File: src/rtl/rvx_dbus_interconnect_pkg.sv
// Shared definitions for the data-bus interconnect: FSM state encoding,
// the default device map (RAM, UART, TIMER, GPIO) and width helpers.
package rvx_dbus_interconnect_pkg;

  typedef enum logic [1:0] {
    ST_IDLE     = 2'b00,
    ST_WAIT_DEV = 2'b01,
    ST_WAIT_ERR = 2'b10
  } bus_state_t;

  localparam logic [31:0] RAM_BASE   = 32'h8000_0000;
  localparam logic [31:0] RAM_MASK   = 32'hFFFF_0000;
  localparam logic [31:0] UART_BASE  = 32'h9000_0000;
  localparam logic [31:0] UART_MASK  = 32'hFFFF_F000;
  localparam logic [31:0] TIMER_BASE = 32'h9000_1000;
  localparam logic [31:0] TIMER_MASK = 32'hFFFF_F000;
  localparam logic [31:0] GPIO_BASE  = 32'h9000_2000;
  localparam logic [31:0] GPIO_MASK  = 32'hFFFF_F000;

  // Slot 0 sits in the least significant word.
  localparam logic [127:0] DEFAULT_BASES = {GPIO_BASE, TIMER_BASE, UART_BASE, RAM_BASE};
  localparam logic [127:0] DEFAULT_MASKS = {GPIO_MASK, TIMER_MASK, UART_MASK, RAM_MASK};

  // Width of a device index; never narrower than one bit.
  function automatic int index_width(input int n);
    return (n > 1) ? $clog2(n) : 1;
  endfunction

  // Width of the wait counter; a disabled timeout still needs one bit.
  function automatic int count_width(input int t);
    return (t > 0) ? $clog2(t + 1) : 1;
  endfunction

endpackage

File: src/rtl/rvx_dbus_interconnect_decoder.sv
// Combinational address decoder: compares the address against every
// base/mask pair and resolves overlaps in favour of the lowest index.
module rvx_bus_address_decoder
  import rvx_dbus_interconnect_pkg::*;
#(
  parameter int                        NUM_DEVICES           = 4,
  parameter logic [32*NUM_DEVICES-1:0] DEVICE_BASE_ADDRESSES = DEFAULT_BASES,
  parameter logic [32*NUM_DEVICES-1:0] DEVICE_ADDRESS_MASKS  = DEFAULT_MASKS,
  localparam int                       IDX_W                 = index_width(NUM_DEVICES)
) (
  input  logic [31:0]            address,
  output logic [NUM_DEVICES-1:0] hit,
  output logic [NUM_DEVICES-1:0] select,
  output logic [IDX_W-1:0]       index,
  output logic                   unmapped
);

  // Raw hits per device, then a priority scan so the lowest hit wins.
  always_comb begin
    hit      = '0;
    select   = '0;
    index    = '0;
    unmapped = 1'b1;
    for (int i = 0; i < NUM_DEVICES; i++) begin
      hit[i] = ((address & DEVICE_ADDRESS_MASKS[32*i +: 32]) == DEVICE_BASE_ADDRESSES[32*i +: 32]);
    end
    for (int i = NUM_DEVICES - 1; i >= 0; i--) begin
      if (hit[i]) begin
        select    = '0;
        select[i] = 1'b1;
        index     = IDX_W'(i);
        unmapped  = 1'b0;
      end
    end
  end

endmodule

File: src/rtl/rvx_dbus_interconnect.sv
// Data-bus interconnect: routes each core load/store to one device with zero
// added latency, returns the device response, and synthesises error or
// timeout completions so the core can never stall forever.
module rvx_dbus_interconnect
  import rvx_dbus_interconnect_pkg::*;
#(
  parameter int                        NUM_DEVICES           = 4,
  parameter logic [32*NUM_DEVICES-1:0] DEVICE_BASE_ADDRESSES = DEFAULT_BASES,
  parameter logic [32*NUM_DEVICES-1:0] DEVICE_ADDRESS_MASKS  = DEFAULT_MASKS,
  parameter int                        TIMEOUT_CYCLES        = 1024
) (
  input  logic                      clock,
  input  logic                      reset_n,
  input  logic [31:0]               m_address,
  input  logic                      m_rrequest,
  input  logic                      m_wrequest,
  input  logic [31:0]               m_wdata,
  input  logic [3:0]                m_wstrobe,
  output logic [31:0]               m_rdata,
  output logic                      m_rresponse,
  output logic                      m_wresponse,
  output logic [31:0]               dev_address,
  output logic [31:0]               dev_wdata,
  output logic [3:0]                dev_wstrobe,
  output logic [NUM_DEVICES-1:0]    dev_rrequest,
  output logic [NUM_DEVICES-1:0]    dev_wrequest,
  input  logic [32*NUM_DEVICES-1:0] dev_rdata,
  input  logic [NUM_DEVICES-1:0]    dev_rresponse,
  input  logic [NUM_DEVICES-1:0]    dev_wresponse,
  output logic                      bus_error,
  output logic                      bus_timeout
);

  localparam int              IDX_W    = index_width(NUM_DEVICES);
  localparam int              CNT_W    = count_width(TIMEOUT_CYCLES);
  localparam bit              TMO_EN   = (TIMEOUT_CYCLES > 0);
  localparam logic [CNT_W-1:0] TMO_LAST = TMO_EN ? CNT_W'(TIMEOUT_CYCLES - 1) : '0;

  bus_state_t             state;
  bus_state_t             state_next;
  logic [IDX_W-1:0]       sel_idx;
  logic                   is_write;
  logic [CNT_W-1:0]       wait_count;

  logic [NUM_DEVICES-1:0] dec_hit;
  logic [NUM_DEVICES-1:0] dec_select;
  logic [IDX_W-1:0]       dec_index;
  logic                   dec_unmapped;

  logic                   sel_rresp;
  logic                   sel_wresp;
  logic [31:0]            sel_rdata;

  logic                   in_idle;
  logic                   in_wait_dev;
  logic                   in_wait_err;
  logic                   req_any;
  logic                   mapped;
  logic                   resp_hit;
  logic                   tmo_hit;
  logic                   completing;
  logic                   accept;

  rvx_bus_address_decoder #(
    .NUM_DEVICES           (NUM_DEVICES),
    .DEVICE_BASE_ADDRESSES (DEVICE_BASE_ADDRESSES),
    .DEVICE_ADDRESS_MASKS  (DEVICE_ADDRESS_MASKS)
  ) u_decoder (
    .address  (m_address),
    .hit      (dec_hit),
    .select   (dec_select),
    .index    (dec_index),
    .unmapped (dec_unmapped)
  );

  // Address and write payload go to every device unchanged.
  assign dev_address = m_address;
  assign dev_wdata   = m_wdata;
  assign dev_wstrobe = m_wstrobe;

  assign in_idle     = (state == ST_IDLE);
  assign in_wait_dev = (state == ST_WAIT_DEV);
  assign in_wait_err = (state == ST_WAIT_ERR);
  assign req_any     = m_rrequest | m_wrequest;
  assign mapped      = |dec_hit;

  // Only the latched device's response of the latched kind can complete.
  assign resp_hit    = in_wait_dev & (is_write ? sel_wresp : sel_rresp);
  assign tmo_hit     = TMO_EN & in_wait_dev & ~resp_hit & (wait_count == TMO_LAST);
  assign completing  = resp_hit | tmo_hit | in_wait_err;
  // A request is taken when idle or in the same cycle the previous one ends.
  assign accept      = req_any & (in_idle | completing);

  // Pick the latched device's response bits and read data.
  always_comb begin
    sel_rresp = 1'b0;
    sel_wresp = 1'b0;
    sel_rdata = '0;
    for (int i = 0; i < NUM_DEVICES; i++) begin
      if (IDX_W'(i) == sel_idx) begin
        sel_rresp = dev_rresponse[i];
        sel_wresp = dev_wresponse[i];
        sel_rdata = dev_rdata[32*i +: 32];
      end
    end
  end

  // FSM state register.
  always_ff @(posedge clock) begin
    if (!reset_n) begin
      state <= ST_IDLE;
    end else begin
      state <= state_next;
    end
  end

  // FSM next state: a new accept decides the wait kind, otherwise a completion returns to idle.
  always_comb begin
    state_next = state;
    case (state)
      ST_IDLE, ST_WAIT_DEV, ST_WAIT_ERR: begin
        if (accept) begin
          state_next = dec_unmapped ? ST_WAIT_ERR : ST_WAIT_DEV;
        end else if (completing) begin
          state_next = ST_IDLE;
        end
      end
      default: state_next = ST_IDLE;
    endcase
  end

  // Transaction context captured on accept.
  always_ff @(posedge clock) begin
    if (!reset_n) begin
      sel_idx  <= '0;
      is_write <= 1'b0;
    end else if (accept) begin
      sel_idx  <= dec_index;
      is_write <= m_wrequest;
    end
  end

  // Wait counter: restarts on accept, counts device-wait cycles, saturates.
  always_ff @(posedge clock) begin
    if (!reset_n) begin
      wait_count <= '0;
    end else if (accept) begin
      wait_count <= '0;
    end else if (in_wait_dev && (wait_count != '1)) begin
      wait_count <= wait_count + 1'b1;
    end
  end

  // FSM outputs: request fan-out, response mux and error/timeout pulses, all held low in reset.
  always_comb begin
    dev_rrequest = '0;
    dev_wrequest = '0;
    m_rresponse  = 1'b0;
    m_wresponse  = 1'b0;
    m_rdata      = '0;
    bus_error    = 1'b0;
    bus_timeout  = 1'b0;
    if (reset_n) begin
      if (accept) begin
        if (mapped) begin
          if (m_wrequest) begin
            dev_wrequest = dec_select;
          end else begin
            dev_rrequest = dec_select;
          end
        end
      end else if (in_wait_dev) begin
        for (int i = 0; i < NUM_DEVICES; i++) begin
          if (IDX_W'(i) == sel_idx) begin
            dev_wrequest[i] = is_write;
            dev_rrequest[i] = ~is_write;
          end
        end
      end
      if (in_wait_dev && (resp_hit || tmo_hit)) begin
        m_wresponse = is_write;
        m_rresponse = ~is_write;
        bus_timeout = tmo_hit;
        if (resp_hit && !is_write) begin
          m_rdata = sel_rdata;
        end
      end
      if (in_wait_err) begin
        m_wresponse = is_write;
        m_rresponse = ~is_write;
        bus_error   = 1'b1;
      end
    end
  end

endmodule

File: config.mk
export PLATFORM = ihp-sg13g2
export DESIGN_NAME = rvx_dbus_interconnect
export DESIGN_NICKNAME = d
export VERILOG_FILES = /design/src/rtl/rvx_dbus_interconnect_pkg.sv /design/src/rtl/rvx_dbus_interconnect_decoder.sv /design/src/rtl/rvx_dbus_interconnect.sv
export SDC_FILE = /design/constraint.sdc
export NUM_CORES = 1
export LEC_CHECK = 0
export BUFFER_PORTS_ARGS = -buffer_cell sg13g2_buf_2
export CORE_ASPECT_RATIO = 0.8
export CORE_UTILIZATION = 33
export CTS_CLUSTER_DIAMETER = 120
export DETAILED_ROUTE_END_ITERATION = 7
export HOLD_SLACK_MARGIN = 0.05
export PLACE_DENSITY = 0.86
export SLEW_MARGIN = 20
export SYNTH_ARGS = -nofsm -noshare
export SYNTH_HDL_FRONTEND = slang
export SYNTH_SLANG_ARGS = --single-unit
File: constraint.sdc
create_clock -name clock -period 1.5 [get_ports clock]
set_clock_uncertainty 0.2 [all_clocks]
set_input_delay 0.3 -clock clock [delete_from_list [all_inputs] [get_ports clock]]
set_output_delay 0.3 -clock clock [all_outputs]
set_load 0.1 [all_outputs]
== After elaboration in Yosys (flattened, before gate mapping) ==
Index checks and enable logic that the tools add are counted.

* Input port bits: 208
* Flip-flop bits (word level): 16
* Output and inout bits: 112
* Memory bits (read-only): 0
* RAM bits: 0
* Memories: 0
* Word-level logic and storage cells: 98
* Latch bits: 0

* Bitwise operators: 11
* Equal/unequal tests: 11
* Shift-type cells: 0
* Add/subtract/negate cells: 1
* Reduce and logical (&&, ||, !) cells: 12
* Muxes and demuxes: 59
* Multipliers: 0
* Magnitude comparators: 0
* Divide/modulo/power cells: 0

{| class="wikitable"
|+ Operators by type and width
! cell !! number
|-
| $mux W32 || 7
|-
| $eq A20 B20 Y1 const B || 3
|-
| $mux W4 || 14
|-
| $mux W1 || 31
|-
| $eq A16 B16 Y1 const B || 1
|-
| $mux W2 || 7
|-
| $add A11 B1 Y11 const B || 1
|-
| $eq A11 B10 Y1 const B || 1
|-
| $ne A11 B11 Y1 const B || 1
|-
| $and A1 B1 Y1 || 4
|-
| $eq A2 B2 Y1 const A || 2
|-
| $logic_not A2 Y1 || 2
|-
| $or A1 B1 Y1 || 4
|-
| $reduce_or A4 Y1 || 1
|-
| $logic_and A1 B1 Y1 || 3
|-
| $not A1 Y1 || 3
|-
| $reduce_or A3 Y1 || 1
|-
| $eq A1 B2 Y1 const A || 1
|-
| $eq A2 B1 Y1 const B || 1
|-
| $eq A2 B2 Y1 const B || 1
|-
| $reduce_and A2 Y1 || 1
|-
| $reduce_bool A2 Y1 || 1
|-
| $reduce_or A2 Y1 || 1
|-
| $logic_not A1 Y1 || 1
|-
| $logic_or A1 B1 Y1 || 1
|}

== Depth between registers and ports, before layout ==
Gate-level depths: netlist (run 1).

* Depth after elaboration: 16
* Gate-level depth with buffers: 7
* Mapped depth without buffers: 5

== By module ==
A second synthesis (run 1) with hierarchy kept.

* Cells, all modules: 320
* Area, all modules: 4505.1 µm²

{| class="wikitable"
|+ By module, submodules not included
! module !! sequential area each (µm²) !! instances !! area an instance (µm²) !! cells each
|-
| rvx_dbus_interconnect || 783.8 || 1 || 4254.7 || 293
|-
| rvx_bus_address_decoder || 0.0 || 1 || 250.4 || 27
|}

== Least setup slack after synthesis (run 1) ==
No wires, ideal clock.

* Kind: input -> output
* Start: input m_address[29]
* End: output dev_rrequest[3]
* Setup slack: -806 ps
* Stages on the path: 5
* Data required time: 1000 ps
* Buffers on the path: 0
* Data arrival time: 1806 ps
* Cell sequence: nor4_1 -> nand4_1 -> nor4_2 -> nand4_1 -> o21ai_1

* Longest elaborated chain between the ends: 9
* Elaborated cells between the ends (all ways): 13
* Those cells by class: 4 x eq/ne; 8 x mux; 1 x reduce/logical

{| class="wikitable"
|+ Ends and longest elaborated chain
! what !! RTL line !! text
|-
| from (decl) || rvx_dbus_interconnect.sv:14 || <nowiki>input logic [31:0] m_address,</nowiki>
|-
| $eq A20 B20 Y1 || rvx_dbus_interconnect_decoder.sv:25 || <nowiki>hit[i] = ((address & DEVICE_ADDRESS_MASKS[32*i +: 32]) == DEVICE_BASE_ADDRESSES[32*i +: 32]);</nowiki>
|-
| $mux W4 (4 in series) || rvx_dbus_interconnect_decoder.sv:28 || <nowiki>if (hit[i]) begin</nowiki>
|-
| $mux W4 || rvx_dbus_interconnect.sv:166 || <nowiki>if (m_wrequest) begin</nowiki>
|-
| $mux W4 (*) || rvx_dbus_interconnect.sv:165 || <nowiki>if (mapped) begin</nowiki>
|-
| $mux W4 (*) || rvx_dbus_interconnect.sv:164 || <nowiki>if (accept) begin</nowiki>
|-
| $mux W4 (*) || rvx_dbus_interconnect.sv:163 || <nowiki>if (reset_n) begin</nowiki>
|-
| to (decl) || rvx_dbus_interconnect.sv:25 || <nowiki>output logic [NUM_DEVICES-1:0] dev_rrequest,</nowiki>
|}

Mark *: on every way between the ends. The rest lies on a longest branch, timed or not.

== Worst setup path in the final report (run 1) ==
* Start: register wait_count[2]
* End: output dev_wrequest[2]

* Longest elaborated chain between the ends: 8

{| class="wikitable"
|+ Ends and longest elaborated chain
! what !! RTL line !! text
|-
| from (decl) || rvx_dbus_interconnect.sv:43 || <nowiki>logic [CNT_W-1:0] wait_count;</nowiki>
|-
| from (signal assigned) || rvx_dbus_interconnect.sv:150 || <nowiki>wait_count <= wait_count + 1'b1;</nowiki>
|-
| $eq A11 B10 Y1 || rvx_dbus_interconnect.sv:89 || <nowiki>assign tmo_hit = TMO_EN & in_wait_dev & ~resp_hit & (wait_count == TMO_LAST);</nowiki>
|-
| $and A1 B1 Y1 || rvx_dbus_interconnect.sv:89 ||
|-
| $or A1 B1 Y1 (2 in series) || rvx_dbus_interconnect.sv:90 || <nowiki>assign completing = resp_hit | tmo_hit | in_wait_err;</nowiki>
|-
| $or A1 B1 Y1 || rvx_dbus_interconnect.sv:92 || <nowiki>assign accept = req_any & (in_idle | completing);</nowiki>
|-
| $and A1 B1 Y1 || rvx_dbus_interconnect.sv:92 ||
|-
| $mux W4 || rvx_dbus_interconnect.sv:164 ||
|-
| $mux W4 || rvx_dbus_interconnect.sv:163 ||
|-
| to (decl) || rvx_dbus_interconnect.sv:26 || <nowiki>output logic [NUM_DEVICES-1:0] dev_wrequest,</nowiki>
|}

Every way passes these cells.

==> flow_summary.json, run 1 <==
{
  "place.gp.congestion": 0.632,
  "syn2layout_area_growth_pct": 106,
  "worstPathMaxFanout": 5,
  "clkLatencyLatePin_ps": 180,
  "hold_slack_ps": 112,
  "clkTransAtPathRegs_ps": 40,
  "critPathKind": "flop to output port",
  "netlist_area_um2": 4260,
  "hold_viol": 0,
  "wl_metal2_mm": 9.83,
  "slowest_stage": "dfrbpq_1",
  "failed_checks": "setup timing",
  "wl_per_cell_um": 32.3,
  "cts_buffers": 5,
  "worstPathArrival_ps": 1520,
  "die_w_um": 162,
  "period_share_pct": 134,
  "io_pins": 320,
  "final_common_cell": "buf_2",
  "dr_wl_metal3_mm": 8.00,
  "crit_start": "wait_count[2]$_SDFFE_PP0P_",
  "vias": 3217,
  "ir_worst_vdd_mv": 3.97,
  "hold_path_class": "flop to flop",
  "drive_above_1_share_pct": 56.6,
  "leakagePower_nw": 349,
  "crit-reg2reg-capture": "wait_count[7]$_SDFFE_PP0P_",
  "relSlewSlack_pct": 87.5,
  "layout_common_cells": "195 x buf_2, 76 x buf_1, 47 x buf_16",
  "start_kind": "flop",
  "dp_cells": 554,
  "p_per_area_nw_per_um2": 147,
  "maxCapViolations": 0,
  "max_freq_mhz": 496,
  "ys_warn_count": 1,
  "antennaDiodeCount": 0,
  "core_area_um2": 12500,
  "syn_area_per_cell_um2": 14.2,
  "slew_viol_final": 0,
  "period_needed_ps": 2020,
  "grt_antenna_before_repair": 0,
  "crit_chain": "nand4_1 -> nor4_2 -> or3_2 -> nand3_1 -> o21ai_1 -> buf_2 -> buf_16",
  "drv_fanout": 0,
  "htree_levels": 2,
  "synth_cell_types": 30,
  "syn_inst": 300,
  "grt_pass1_wl_mm": 25.9,
  "cts_sinks": 16,
  "metal4_length_um": 628,
  "drc": 0,
  "grt_max_degree": 9,
  "tap-cell-count": 0,
  "endpoint_kind": "output port",
  "synth_ff_type": "dfrbpq_1",
  "viasPerCell": 5.63,
  "fp.dieArea_um2": 22100,
  "clockBufferDepth": 2,
  "fin_ws_ps": -517,
  "synth.ff_latch_count": 16,
  "start_util_pct": 34.2,
  "yosys.area.top_type": "mux4_1",
  "cts_tree": "done",
  "critPathMaxStageDelay_ps": 190,
  "cts_hold_buf": 0,
  "num_rows": 26,
  "drtAntennaViolNets": 0,
  "instances_no_fill": 571,
  "fillCellCount": 548,
  "finalSetupViolCount": 54,
  "worst_pin_slew_ps": 314,
  "io_buffers": 223,
  "reg2reg_slack_ps": -150,
  "grt_usage_pct": 10.5,
  "yosysSeqAreaShare_pct": 18.4,
  "dp_hpwl_mm": 16.1,
  "r2r_cells": 8,
  "overflow": 0,
  "synthTopCellsByArea": "mux4_1 30%, dfrbpq_1 18%, buf_1 13%, nor2b_1 7.7%, nor2_1 3.2%",
  "routed_wl_mm": 18.5,
  "root_buffer": "buf_4",
  "fp.dieH_um": 137,
  "status": "finished, violations left",
  "power_mw": 1.29,
  "drt_iter0_drc": 286,
  "first_pass_iters": 4,
  "synth_top_area_share_pct": 30.4,
  "rsz0062_at_grt": "yes",
  "timing.rr.start": "sel_idx[1]$_SDFFE_PN0P_",
  "nets": 778,
  "required_ps": 1000,
  "grt_pass1_vias": 3339,
  "critPathCapture": "dev_wrequest[2]"
}
-- area by class of cell --
cell class / count / area, µm² / area share, %
tie: 16 / 116 / 1.32
timing repair buffer: 330 / 4720 / 53.7
sequential: 16 / 789 / 8.97
clock buffer: 8 / 94.3 / 1.07
multi-input combinational: 190 / 3010 / 34.3
inverter: 11 / 59.9 / 0.681
-- registers in the layout (all words and copies together) (netlist names) --
register,cells
is_write,1
state,2
sel_idx,2
wait_count,11
-- worst min path at each step --
stage,from,to,cells after the start
3_3_place_gp,wait_count[7]$_SDFFE_PP0P_,wait_count[7]$_SDFFE_PP0P_,2
4_1_cts,wait_count[7]$_SDFFE_PP0P_,wait_count[7]$_SDFFE_PP0P_,2
5_1_grt,wait_count[7]$_SDFFE_PP0P_,wait_count[7]$_SDFFE_PP0P_,2
6_report,wait_count[7]$_SDFFE_PP0P_,wait_count[7]$_SDFFE_PP0P_,2
3_5_place_dp,wait_count[7]$_SDFFE_PP0P_,wait_count[7]$_SDFFE_PP0P_,2
2_1_floorplan,wait_count[7]$_SDFFE_PP0P_,wait_count[7]$_SDFFE_PP0P_,2
-- metal layers --
metal | part of all wire, % | track usage, % | vias to the layer above
Metal1 | - | - | 1579
Metal2 | 53 | 27.2 | 1516
Metal3 | 43 | 16.1 | 122
Metal4 | 3.4 | 0.404 | 0
Metal5 | 0 | 0 | -
-- where the power goes --
part	switching (mW)	total (mW)	internal [mW]
Sequential	0.000956	0.581	0.580
Combinational	0.223	0.460	0.237
Clock	0.104	0.248	0.144
-- metrics by stage --
| stage | setup TNS [ps] | area, µm² | utilization (%) | worst slack, ps |
|---|---|---|---|---|
| 6_report | -14360 | 8790 | 70.6 | -517 |
| 5_1_grt | -20150 | 8790 | 70.6 | -628 |
| 4_1_cts | -14310 | 8730 | 70.1 | -485 |
| 3_5_place_dp | -13990 | 8260 | 66.3 | -452 |
| 3_3_place_gp | -12270 | 8260 | 66.3 | -411 |
| 2_1_floorplan | -8320 | 4620 | - | -766 |
-- synth_stat cells, drive strengths merged (5+ instances only) --
| cell | count |
|---|---|
| nand2 | 15 |
| mux4 | 34 |
| buf | 82 |
| nor4 | 7 |
| and2 | 6 |
| xnor2 | 6 |
| nand3 | 10 |
| dfrbpq | 16 |
| nor2b | 36 |
| nor3 | 14 |
| o21ai | 14 |
| inv | 11 |
| nor2 | 19 |
| nand4 | 9 |
| a21oi | 5 |
-- critical path: cells and delay by family, from the launching register on --
| family | cells | cell delay [ps] |
|---|---|---|
| buf+inv | 2 | 240 |
| simple gates | 4 | 710 |
| compound gates | 1 | 180 |
| flops | 1 | 190 |
-- logic make-up after synthesis --
logic type,Yosys count,synth area share [%]
multiplexers,35,30.9
AO/OA/AOI/OAI,23,5.15
other,1,0.170
XOR/XNOR,7,2.38
buffers and inverters,93,16.0
AND/OR/NAND/NOR,125,27.0
flip-flops,16,18.4
-- repair_timing --
item,4_1_cts,5_1_grt
hold endpoints to repair,0,0
endpoints found under the setup margin,55,60
gates cloned,0,0
pin swaps,29,11
setup buffers,9,3
resized for setup,45,12
(Power assumes the default switching activity.)
==> run 2: changes to the inputs <==
CORE_ASPECT_RATIO = default   (was 0.8)
==> run 2 against run 1 <==
The flow still finishes with violations (setup timing). Core utilization is 0.10 points lower. First-iteration DRC count is 10% higher. Combinational power is 3% higher. Via count is 12% higher. Count of clock-buffer cells in the layout stayed put. Global-route usage is 2.0 points higher. Sequential power hardly changed. Non-clock buffer count is 2 lower. Clock power is 2% higher. Critical path depth is 2 higher. Fmax is 1.4% lower. Largest power group unchanged.
==> flow_summary.json, run 2 (synthesis gave the netlist of run 1 again) <==
{
  "root_buffer": "buf_4",
  "htree_levels": 2,
  "largest_reg_flops": 11,
  "critPathMaxStageDelay_ps": 260,
  "failed_checks": "setup timing",
  "nets": 776,
  "maxCapViolations": 0,
  "multi_input_area_um2": 3000,
  "tap-cell-count": 0,
  "drv_fanout": 0,
  "required_ps": 1000,
  "clockBufferDepth": 2,
  "cts_tree": "done",
  "routed_wl_mm": 22.1,
  "viasPerCell": 6.33,
  "wl_per_cell_um": 38.8,
  "finalSetupViolCount": 56,
  "fin_ws_ps": -545,
  "layout_common_cells": "196 x buf_2, 71 x buf_1, 45 x buf_16",
  "antennaDiodeCount": 0,
  "fp.dieArea_um2": 22100,
  "dp_hpwl_mm": 18.6,
  "grt_usage_pct": 12.6,
  "worstPathArrival_ps": 1540,
  "slowest_stage": "mux4_1",
  "period_needed_ps": 2040,
  "p_per_area_nw_per_um2": 149,
  "cts_buffers": 5,
  "start_util_pct": 34.3,
  "reg2reg_slack_ps": -220,
  "first_pass_iters": 4,
  "ir_worst_vdd_mv": 2.13,
  "final_common_cell": "buf_2",
  "regMostFlops": "wait_count",
  "overflow": 0,
  "status": "finished, violations left",
  "drt_iter0_drc": 315,
  "relSlewSlack_pct": 88.0,
  "endpoint_kind": "output port",
  "cts_hold_buf": 0,
  "syn2layout_area_growth_pct": 105,
  "worst_pin_slew_ps": 300,
  "largestRegisters": "wait_count (11), sel_idx (2), state (2)",
  "clkTransAtPathRegs_ps": 40,
  "whs_path_depth": 2,
  "fillCellCount": 495,
  "grt_pass1_wl_mm": 29.4,
  "slew_viol_final": 0,
  "io_pins": 320,
  "place.gp.congestion": 0.603,
  "crit_chain": "mux4_1 -> mux2_2 -> buf_1 -> o21ai_1 -> buf_2 -> nand4_1 -> o21ai_1 -> buf_2 -> buf_16",
  "vias": 3603,
  "clkLatencyLatePin_ps": 190,
  "setup-tns-final_ps": -18490,
  "critPathKind": "flop to output port",
  "hold_path_class": "flop to flop",
  "seq_area_um2": 791,
  "rsz0062_at_grt": "yes",
  "cts_sinks": 16,
  "start_kind": "flop",
  "leakagePower_nw": 359,
  "io_buffers": 223,
  "die_w_um": 149,
  "hold_viol": 0,
  "core_area_um2": 12400,
  "fp.dieH_um": 149,
  "max_freq_mhz": 489,
  "drtAntennaViolNets": 0,
  "grt_max_degree": 9,
  "drc": 0,
  "grt_antenna_before_repair": 0,
  "post_dp_cell_area_um2": 8240,
  "worstPathMaxFanout": 3,
  "grt_pass1_vias": 3391,
  "postLayoutCellArea_um2": 8760,
  "r2r_cells": 9,
  "drive_above_1_share_pct": 57.3,
  "period_share_pct": 136,
  "num_rows": 29
}
==> run 2: metrics by stage <==
step / worst slack, ps / total power, mW / std cells / hold slack (ps) / util [%]
6_report: -545 / 1.31 / 569 / 170 / 70.5
5_1_grt: -629 / 1.35 / 569 / 185 / 70.5
4_1_cts: -495 / 1.29 / 564 / 152 / 69.5
3_5_place_dp: -478 / 1.04 / 550 / 139 / 66.4
3_3_place_gp: -398 / 1.02 / 550 / 132 / 66.4
2_1_floorplan: -766 / 1.07 / 315 / 77.6 / -
==> run 2: final timing paths <==
kind | start | endpoint
setup reg to reg | sel_idx[1]$_SDFFE_PN0P_ | wait_count[7]$_SDFFE_PP0P_
hold / removal | wait_count[6]$_SDFFE_PP0P_ | wait_count[7]$_SDFFE_PP0P_
setup / recovery | sel_idx[1]$_SDFFE_PN0P_ | dev_wrequest[2]
hold reg to reg | wait_count[6]$_SDFFE_PP0P_ | wait_count[7]$_SDFFE_PP0P_
==> run 2: repair_timing <==
| action | in CTS | in global routing |
|---|---|---|
| setup buffers | 7 | 8 |
| endpoints found under the setup margin | 59 | 60 |
| resized for setup | 39 | 18 |
| pin swaps | 12 | 27 |
==> run 2: routing by layer <==
metal	GRT usage [%]	vias to the layer above	share of wire, %	wire [µm]
Metal1	-	1578	-	-
Metal2	35.3	1732	55	12100
Metal3	15.2	293	34	7530
Metal4	2.65	0	11	2490
Metal5	0	-	0	0
==> run 2: cell type report <==
type | count | area share [%]
Clock buffer | 8 | 1.08
Inverter | 11 | 0.684
Sequential cell | 16 | 9.03
Multi-Input combinational cell | 190 | 34.2
Timing Repair Buffer | 328 | 53.6
Tie cell | 16 | 1.33
==> run 2: report_power, final <==
part           internal (mW)  switching [mW]
logic                  0.235           0.239
registers              0.580         0.00132
clock network          0.145           0.108
==> run 2: critical path: cells and delay by family, from the launching register on <==
kind	cells	cell delay, ps
multiplexers	2	420
AND/OR/NAND/NOR	1	110
buffers and inverters	4	410
AO/OA/AOI/OAI	2	180
flip-flops	1	230
==> run 3: changes to the inputs <==
PLACE_DENSITY = 0.78   (was 0.86)
==> run 3 against run 2 <==
The flow still finishes with violations (setup timing). Register-to-register slack lost 50 ps. Final area is 2.2% higher. Wire length decreased by 7.4%. Core utilization is 1.5 points higher. Total power grew 1.1%. Die area is the same. Critical path type unchanged.
==> flow_summary.json, run 3 (synthesis gave the netlist of run 1 again) <==
{
  "crit-reg2reg-capture": "wait_count[6]$_SDFFE_PP0P_",
  "grt_antenna_before_repair": 0,
  "crit_buf_inv": 4,
  "core_area_um2": 12400,
  "clkLatencyLatePin_ps": 190,
  "drc": 0,
  "nets": 782,
  "layout_common_cells": "196 x buf_2, 76 x buf_1, 49 x buf_16",
  "required_ps": 1000,
  "worstPathArrival_ps": 1490,
  "clkTransAtPathRegs_ps": 40,
  "min_to": "wait_count[7]$_SDFFE_PP0P_",
  "slowest_stage": "mux4_1",
  "regMostFlops": "wait_count",
  "ir_worst_vdd_mv": 2.10,
  "cts_tree": "done",
  "hold_viol": 0,
  "period_share_pct": 133,
  "wl_per_cell_um": 35.5,
  "htree_levels": 2,
  "hold_path_class": "flop to flop",
  "vias": 3401,
  "max_freq_mhz": 502,
  "drtAntennaViolNets": 0,
  "cts_hold_buf": 0,
  "critPathMaxStageDelay_ps": 250,
  "drv_fanout": 0,
  "status": "finished, violations left",
  "dp_cells": 553,
  "grt_max_degree": 9,
  "fillCellCount": 502,
  "worst_pin_slew_ps": 332,
  "fp.dieH_um": 149,
  "maxCapViolations": 0,
  "crit_chain": "mux4_1 -> mux2_2 -> buf_8 -> nor3_2 -> buf_2 -> o21ai_1 -> o21ai_1 -> buf_2 -> buf_16",
  "fin_ws_ps": -493,
  "drive_above_1_share_pct": 56.5,
  "failed_checks": "setup timing",
  "instances_no_fill": 575,
  "rsz0062_at_grt": "yes",
  "routed_wl_mm": 20.4,
  "root_buffer": "buf_4",
  "worstPathMaxFanout": 4,
  "critPathKind": "flop to output port",
  "clockBufferDepth": 2,
  "syn2layout_area_growth_pct": 110,
  "multi_input_area_um2": 3010,
  "finalSetupViolCount": 58,
  "overflow": 0,
  "viasPerCell": 5.91,
  "endpoint_kind": "output port",
  "period_needed_ps": 1990,
  "relSlewSlack_pct": 86.8,
  "io_buffers": 223,
  "hp-start": "wait_count[7]$_SDFFE_PP0P_",
  "cts_buffers": 5,
  "leakagePower_nw": 347,
  "final_common_cell": "buf_2",
  "critPathTopFamily": "multiplexers",
  "timing.rr.start": "sel_idx[1]$_SDFFE_PN0P_",
  "hold_slack_ps": 170,
  "grt_usage_pct": 11.5,
  "grt.metal2_usage_pct": 31.9,
  "grt_pass1_vias": 3368,
  "place.gp.congestion": 0.631,
  "crit_start": "sel_idx[1]$_SDFFE_PN0P_",
  "fp.dieArea_um2": 22100,
  "die_w_um": 149,
  "setup-tns-final_ps": -16020,
  "reg2reg_slack_ps": -270,
  "tap-cell-count": 0,
  "antennaDiodeCount": 0,
  "num_rows": 29,
  "p_per_area_nw_per_um2": 148,
  "start_kind": "flop",
  "first_pass_iters": 4,
  "use_metal3_pct": 15.5,
  "grt_pass1_wl_mm": 27.6,
  "use_metal4_pct": 0.896,
  "whs_path_depth": 3,
  "start_util_pct": 34.3,
  "cts_sinks": 16,
  "dp_hpwl_mm": 16.8,
  "io_pins": 320,
  "largestRegisters": "wait_count (11), sel_idx (2), state (2)",
  "drt_iter0_drc": 228,
  "busiest_layer": "Metal2",
  "slew_viol_final": 0,
  "largest_reg_flops": 11,
  "seq_area_um2": 787,
  "r2r_cells": 10
}
-- run 3: cell types whose count changed in the layout (fill, tap and decap cells not counted), moves of 2 or more --
cell / delta
buf_1: +5
buf_16: +4
buf_4: -4
dfrbpq_1: +2
dfrbpq_2: -2
-- run 3: worst register-to-register path, delay by kind of cell, from the launching register on --
kind / cells / stage delay [ps]
AO/OA/AOI/OAI: 1 / 120
AND/OR/NAND/NOR: 2 / 150
flip-flops: 1 / 230
buffers and inverters: 5 / 540
multiplexers: 2 / 420
-- run 3: metrics by stage --
step,power [mW],setup WS [ps],cell area [µm²],utilization [%]
final,1.32,-493,8950,72.0
after global routing,1.37,-582,8950,72.0
after CTS,1.31,-457,8790,70.8
after detailed placement,1.04,-507,8260,66.5
after global placement,1.02,-371,8260,66.5
after floorplan,1.07,-766,4620,-
-- run 3: how the worst max path moves through the flow --
stage,end,slack (ps),cells after the start
6_report,dev_rrequest[3],-490,9
5_1_grt,dev_rrequest[3],-580,9
4_1_cts,dev_rrequest[3],-460,9
3_5_place_dp,dev_rrequest[2],-510,8
3_3_place_gp,dev_wrequest[2],-370,8
2_1_floorplan,dev_rrequest[3],-770,5
-- run 3: area by class of cell --
cell class | instances | share of cell area, %
clock buffer | 8 | 1.05
inverter | 11 | 0.669
multi-input combinational | 190 | 33.6
sequential | 16 | 8.80
tie | 16 | 1.30
timing repair buffer | 334 | 54.6
-- run 3: routing by layer --
layer   wire length [µm]  part of all wire (%)
Metal3              7530                    37
Metal4              1170                   5.7
Metal2             11700                    57
Metal5                 1                0.0049
-- run 3: power by group --
part           internal (mW)  switching [mW]
Sequential             0.579         0.00109
Clock                  0.145           0.114
Combinational          0.248           0.234
Total                  0.972           0.349
-- run 3: repair_timing --
action,CTS,global route
setup buffers,13,9
setup endpoints to repair,58,60
resized for setup,50,18
pin swaps,27,13
